--- src/rtl/mod_counter_pkg.sv ---
// Shared constants and types for the parametrised modulo counter.
package mod_counter_pkg;

  localparam logic [1:0] MODE_WRAP    = 2'b00;
  localparam logic [1:0] MODE_SAT     = 2'b01;
  localparam logic [1:0] MODE_ONESHOT = 2'b10;
  localparam logic [1:0] MODE_HOLD    = 2'b11;

  typedef enum logic {
    ST_RUN  = 1'b0,
    ST_DONE = 1'b1
  } state_t;

endpackage

--- src/rtl/mod_counter_if.sv ---
// Control/status bundle of one counter stage; the counter is the slave side.
interface mod_counter_if #(
  parameter int WIDTH = 4
);
  logic             con;
  logic             up;
  logic             load;
  logic [WIDTH-1:0] load_val;
  logic [1:0]       mode;
  logic [WIDTH-1:0] cnt;
  logic             tc;
  logic             wrap;
  logic             done;

  modport master (
    output con, up, load, load_val, mode,
    input  cnt, tc, wrap, done
  );

  modport slave (
    input  con, up, load, load_val, mode,
    output cnt, tc, wrap, done
  );
endinterface

--- src/rtl/mod_counter.sv ---
// Up/down modulo counter with load and wrap/saturate/one-shot terminal behaviour.
// tc is combinational so that stages can be chained through tc && con.
module mod_counter
  import mod_counter_pkg::*;
#(
  parameter int WIDTH   = 4,
  parameter int MODULUS = 16,
  parameter int RST_VAL = 0
) (
  input  logic          clk,
  input  logic          rst,
  mod_counter_if.slave  bus
);

  localparam logic [WIDTH-1:0] MAX_CNT = WIDTH'(MODULUS - 1);
  localparam logic [WIDTH-1:0] RST_CNT = WIDTH'(RST_VAL);

  state_t           state;
  logic [WIDTH-1:0] cnt_q;
  logic             wrap_q;
  logic             done_q;
  logic             at_tc;
  logic [WIDTH-1:0] load_clamped;

  assign at_tc        = (bus.up && (cnt_q == MAX_CNT)) || (!bus.up && (cnt_q == '0));
  assign load_clamped = (bus.load_val > MAX_CNT) ? MAX_CNT : bus.load_val;

  assign bus.cnt  = cnt_q;
  assign bus.tc   = at_tc;
  assign bus.wrap = wrap_q;
  assign bus.done = done_q;

  always_ff @(posedge clk) begin
    if (rst) begin
      cnt_q  <= RST_CNT;
      wrap_q <= 1'b0;
      done_q <= 1'b0;
      state  <= ST_RUN;
    end else begin
      wrap_q <= 1'b0;
      if (bus.load) begin
        cnt_q  <= load_clamped;
        done_q <= 1'b0;
        state  <= ST_RUN;
      end else begin
        case (state)
          ST_RUN: begin
            if (bus.con && (bus.mode != MODE_HOLD)) begin
              if (!at_tc) begin
                cnt_q <= bus.up ? cnt_q + 1'b1 : cnt_q - 1'b1;
              end else begin
                case (bus.mode)
                  MODE_WRAP: begin
                    cnt_q  <= bus.up ? '0 : MAX_CNT;
                    wrap_q <= 1'b1;
                  end
                  MODE_ONESHOT: begin
                    done_q <= 1'b1;
                    state  <= ST_DONE;
                  end
                  default: ;
                endcase
              end
            end
          end
          ST_DONE: begin
            // Any mode other than one-shot releases the counter; cnt is kept.
            if (bus.mode != MODE_ONESHOT) begin
              done_q <= 1'b0;
              state  <= ST_RUN;
            end
          end
          default: state <= ST_RUN;
        endcase
      end
    end
  end

endmodule

--- src/flat_wrapper.sv ---
// flat-port wrapper written by rule: the top's interface ports become plain ports
module mod_counter_flat import mod_counter_pkg::*;
#(
  parameter int WIDTH   = 4,
  parameter int MODULUS = 16,
  parameter int RST_VAL = 0
)
  (clk, rst, bus_con, bus_up, bus_load, bus_load_val, bus_mode, bus_cnt, bus_tc, bus_wrap, bus_done);
  mod_counter_if #(.WIDTH(WIDTH)) bus_i ();
  input  logic clk;
  input  logic rst;
  input wire logic [$bits(bus_i.con)-1:0] bus_con;
  input wire logic [$bits(bus_i.up)-1:0] bus_up;
  input wire logic [$bits(bus_i.load)-1:0] bus_load;
  input wire logic [$bits(bus_i.load_val)-1:0] bus_load_val;
  input wire logic [$bits(bus_i.mode)-1:0] bus_mode;
  output wire logic [$bits(bus_i.cnt)-1:0] bus_cnt;
  output wire logic [$bits(bus_i.tc)-1:0] bus_tc;
  output wire logic [$bits(bus_i.wrap)-1:0] bus_wrap;
  output wire logic [$bits(bus_i.done)-1:0] bus_done;
  assign bus_i.con = bus_con;
  assign bus_i.up = bus_up;
  assign bus_i.load = bus_load;
  assign bus_i.load_val = bus_load_val;
  assign bus_i.mode = bus_mode;
  assign bus_cnt = bus_i.cnt;
  assign bus_tc = bus_i.tc;
  assign bus_wrap = bus_i.wrap;
  assign bus_done = bus_i.done;
  mod_counter #(.WIDTH(WIDTH), .MODULUS(MODULUS), .RST_VAL(RST_VAL)) u_core (.clk(clk), .rst(rst), .bus(bus_i));
endmodule
--- config.mk ---
export PLATFORM = asap7
export DESIGN_NAME = mod_counter_flat
export DESIGN_NICKNAME = d
export VERILOG_FILES = /design/src/rtl/mod_counter_pkg.sv /design/src/rtl/mod_counter_if.sv /design/src/rtl/mod_counter.sv /design/src/flat_wrapper.sv
export SDC_FILE = /design/constraint.sdc
export NUM_CORES = 1
export LEC_CHECK = 0
export ABC_AREA = 0
export BUFFER_PORTS_ARGS = -buffer_cell BUFx4_ASAP7_75t_R
export CAP_MARGIN = 20
export CORE_AREA = 2 2 6.1 6.3
export CORNER = WC
export CTS_CLUSTER_DIAMETER = 30
export DETAILED_ROUTE_END_ITERATION = 8
export DIE_AREA = 0 0 8.1 8.3
export GPL_ROUTABILITY_DRIVEN = 0
export GPL_TIMING_DRIVEN = 0
export PLACE_DENSITY = 0.71
export SYNTH_ARGS = -nofsm -noshare
export SYNTH_HDL_FRONTEND = slang
export SYNTH_SLANG_ARGS = --single-unit
--- constraint.sdc ---
# times in ps, capacitances in fF
create_clock -name clk -period 800 [get_ports clk]
set_input_delay 80 -clock clk [delete_from_list [all_inputs] [get_ports clk]]
set_output_delay 80 -clock clk [all_outputs]
set_load 3 [all_outputs]
==> out/results.txt <==
Status - finished clean
Post-CTS Resized - 0
FMAX - 2.23 GHz
Root Driver - BUFx2
Post-synthesis register bit count - 7
Hold Buf Count CTS - 0
Hold path startpoint - bus_mode[1]
NumNets Final - 98
Fin. Hold Viols - 0
Fin crit period - 448 ps
Worst Hold Class - input port to flop
CTS tree - done
Area of the multi-input gates - 4.34 µm²
Post-route clock period utilization - 56.0%
DRC viols - 0
Core region area - 16.2 µm²
Bufs on Longest Clock Path - 2
Setup TNS - 0 ps
Syn Area/Cell - 0.113 µm²
Ys async rst share - 0%
Die width - 8.10 µm
Vias per Instance - 5.12
Worst Setup SP - u_core.bus.cnt[0]
Synth warnings - 1
H-tree depth - 1
Register area - 2.04 µm²
Slowest stage cell, crit path - DFFHQNx1
Setup Fix Bufs, Post-CTS - 0
Initial Utilization - 44.9%
Latest clock arrival within the worst-skew pair - 56 ps
Placement Cell Area - 9.87 µm²
Synth Net Count - 76
Largest net degree at the start of global routing - 11
Fin cells - 115
Worst Skew - 3.61 ps
Top FF cell, synth - DFFHQNx1
Post-route ant nets - 0
Final Util - 63.6%
# rows - 15
GRT Util Overall - 2.92%
Post-route cell area - 10.3 µm²
Slew @ Worst Pin - 73.9 ps
Worst EP required - 720 ps
Final setup viols - 0
Critical Path AT - 368 ps
ANT cells - 0
Worst Reg2Reg Path Length in Cells - 6
Via count - 589
CP Launch Type - flop
Critical path depth - 4
Mapped Area - 7.26 µm²
Cells after Synth - 64
Grt total ovfl - 0
Placed insts - 111
Sink Count - 7
Post-DP HPWL - 123 µm
CP Class - flop to output port
Pre-antenna DRT Iters - 2
Clock Pin Slew Worst Setup and Hold Paths - 26 ps
Max-Cap Viols - 0
Pwr per Cell Area - 2770 nW/µm²
Full die area - 67.2 µm²
Max-slew headroom - 76.9%
RSZ-0062 raised after global routing - no
Yosys cell types - 20
Worst Path Buf+Inv - 2
Max-slew violation count - 0
IO Port Bufs - 17
WL per Instance - 1.29 µm
Die height - 8.30 µm
Share of cells above drive strength 1 - 47.1%
Hold depth - 3
Starting DRT DRC Count - 48
Crit path max-delay family - simple AND/OR/NAND/NOR gates
Number of global-route vias before repair - 587
Worst VDD drop - 0.00103 V
Largest stage delay on the critical path - 99 ps
Worst-path fanout max - 5
Routed Wire Length - 148 µm
Crit-path cells - INVx1 -> OR5x2 -> NAND2x1 -> BUFx4
Area growth, synth to finish - 41.8%
Register area share after synthesis - 28.1%
Worst Setup End Kind - output port
First-pass GRT wire length - 253 µm
CTS Buf Count - 3
Reg-to-Reg Start - u_core.bus.cnt[0]
I/O pins - 18
Fill count - 101
Leakage - 134 nW
-- worst paths after layout --
path                  endpoint  slack [ps]
min reg2reg    u_core.bus.done         126
max                     bus_tc         352
min            u_core.bus.wrap          69
max reg2reg  u_core.bus.cnt[3]         363
-- logic make-up after synthesis --
kind of cell	share of synthesized area (%)
xor+xnor	4.42
buf+inv	12.0
simple gates	39.4
flops	28.1
fa+ha+maj	2.81
compound gates	13.3
-- layout make-up --
cell class | count | share of cell area, %
plain buffers | 3 | 2.83
clock buffers | 4 | 4.11
inverters | 13 | 5.67
multi-input cells | 41 | 42.2
flip-flops and latches | 7 | 19.8
well taps | 30 | 8.50
repair buffers | 17 | 16.9
-- cell usage after synthesis, types with 2 or more instances --
library cell	count	area share [%]
INVx1	12	7.2
OR3x1	8	9.6
DFFHQNx1	7	28
AND3x1	6	7.2
NOR2x1	6	7.2
AND4x1	3	4.2
OA211x2	3	4.8
OA21x2	3	4.2
AND2x2	2	2.4
BUFx2	2	2.0
OR5x2	2	3.6
XNOR2x2	2	4.4
-- worst register-to-register path: stages (launching register included) --
cell	delay, ps
DFFHQNx1	99
INVx1	43
OR5x2	91
AO33x2	66
BUFx6f	34
OA211x2	55
OR3x1	45
-- metrics by stage --
stage	total power, mW	setup WS [ps]	hold WS [ps]
finish	0.0285	352	68.6
CTS	0.0287	349	67.7
floorplan	0.0155	366	95.3
global placement	0.0184	364	124
detailed placement	0.0184	363	125
global route	0.0297	335	66.1
-- per-layer routing --
metal  part of all wire (%)  vias to the layer above  wire (µm)  global-route usage [%]
M7                        0                        -          0                       0
M6                        0                        0          0                       0
M5                       11                        0         17                    2.68
M4                      9.5                       13         14                    1.68
M3                       39                       26         58                    4.74
M2                       38                      290         56                    5.55
M1                        -                      260          -                       -
-- power breakdown --
part	switching (mW)	internal, mW
sequential	0.000597	0.00885
combinational	0.00375	0.00476
clock	0.00339	0.00705
total	0.00774	0.0206
-- sequential cells by signal, summed over array words and instances, names as in the netlist --
| name | count |
|---|---|
| u_core.bus.done | 1 |
| u_core.bus.wrap | 1 |
| u_core.bus.cnt | 4 |
| u_core.state | 1 |
-- cell usage in the layout, fill, tap and decap left out, types with 2 or more instances in the layout --
cell | netlist | final
BUFx4 | 0 | 17
INVx1 | 12 | 12
OR3x1 | 8 | 8
DFFHQNx1 | 7 | 7
NOR2x1 | 6 | 6
AND3x1 | 6 | 6
BUFx2 | 2 | 5
OA211x2 | 3 | 3
AND4x1 | 3 | 3
OA21x2 | 3 | 3
OR5x2 | 2 | 2
AND2x2 | 2 | 2
XNOR2x2 | 2 | 2
Power figures use the tool's default switching activity.
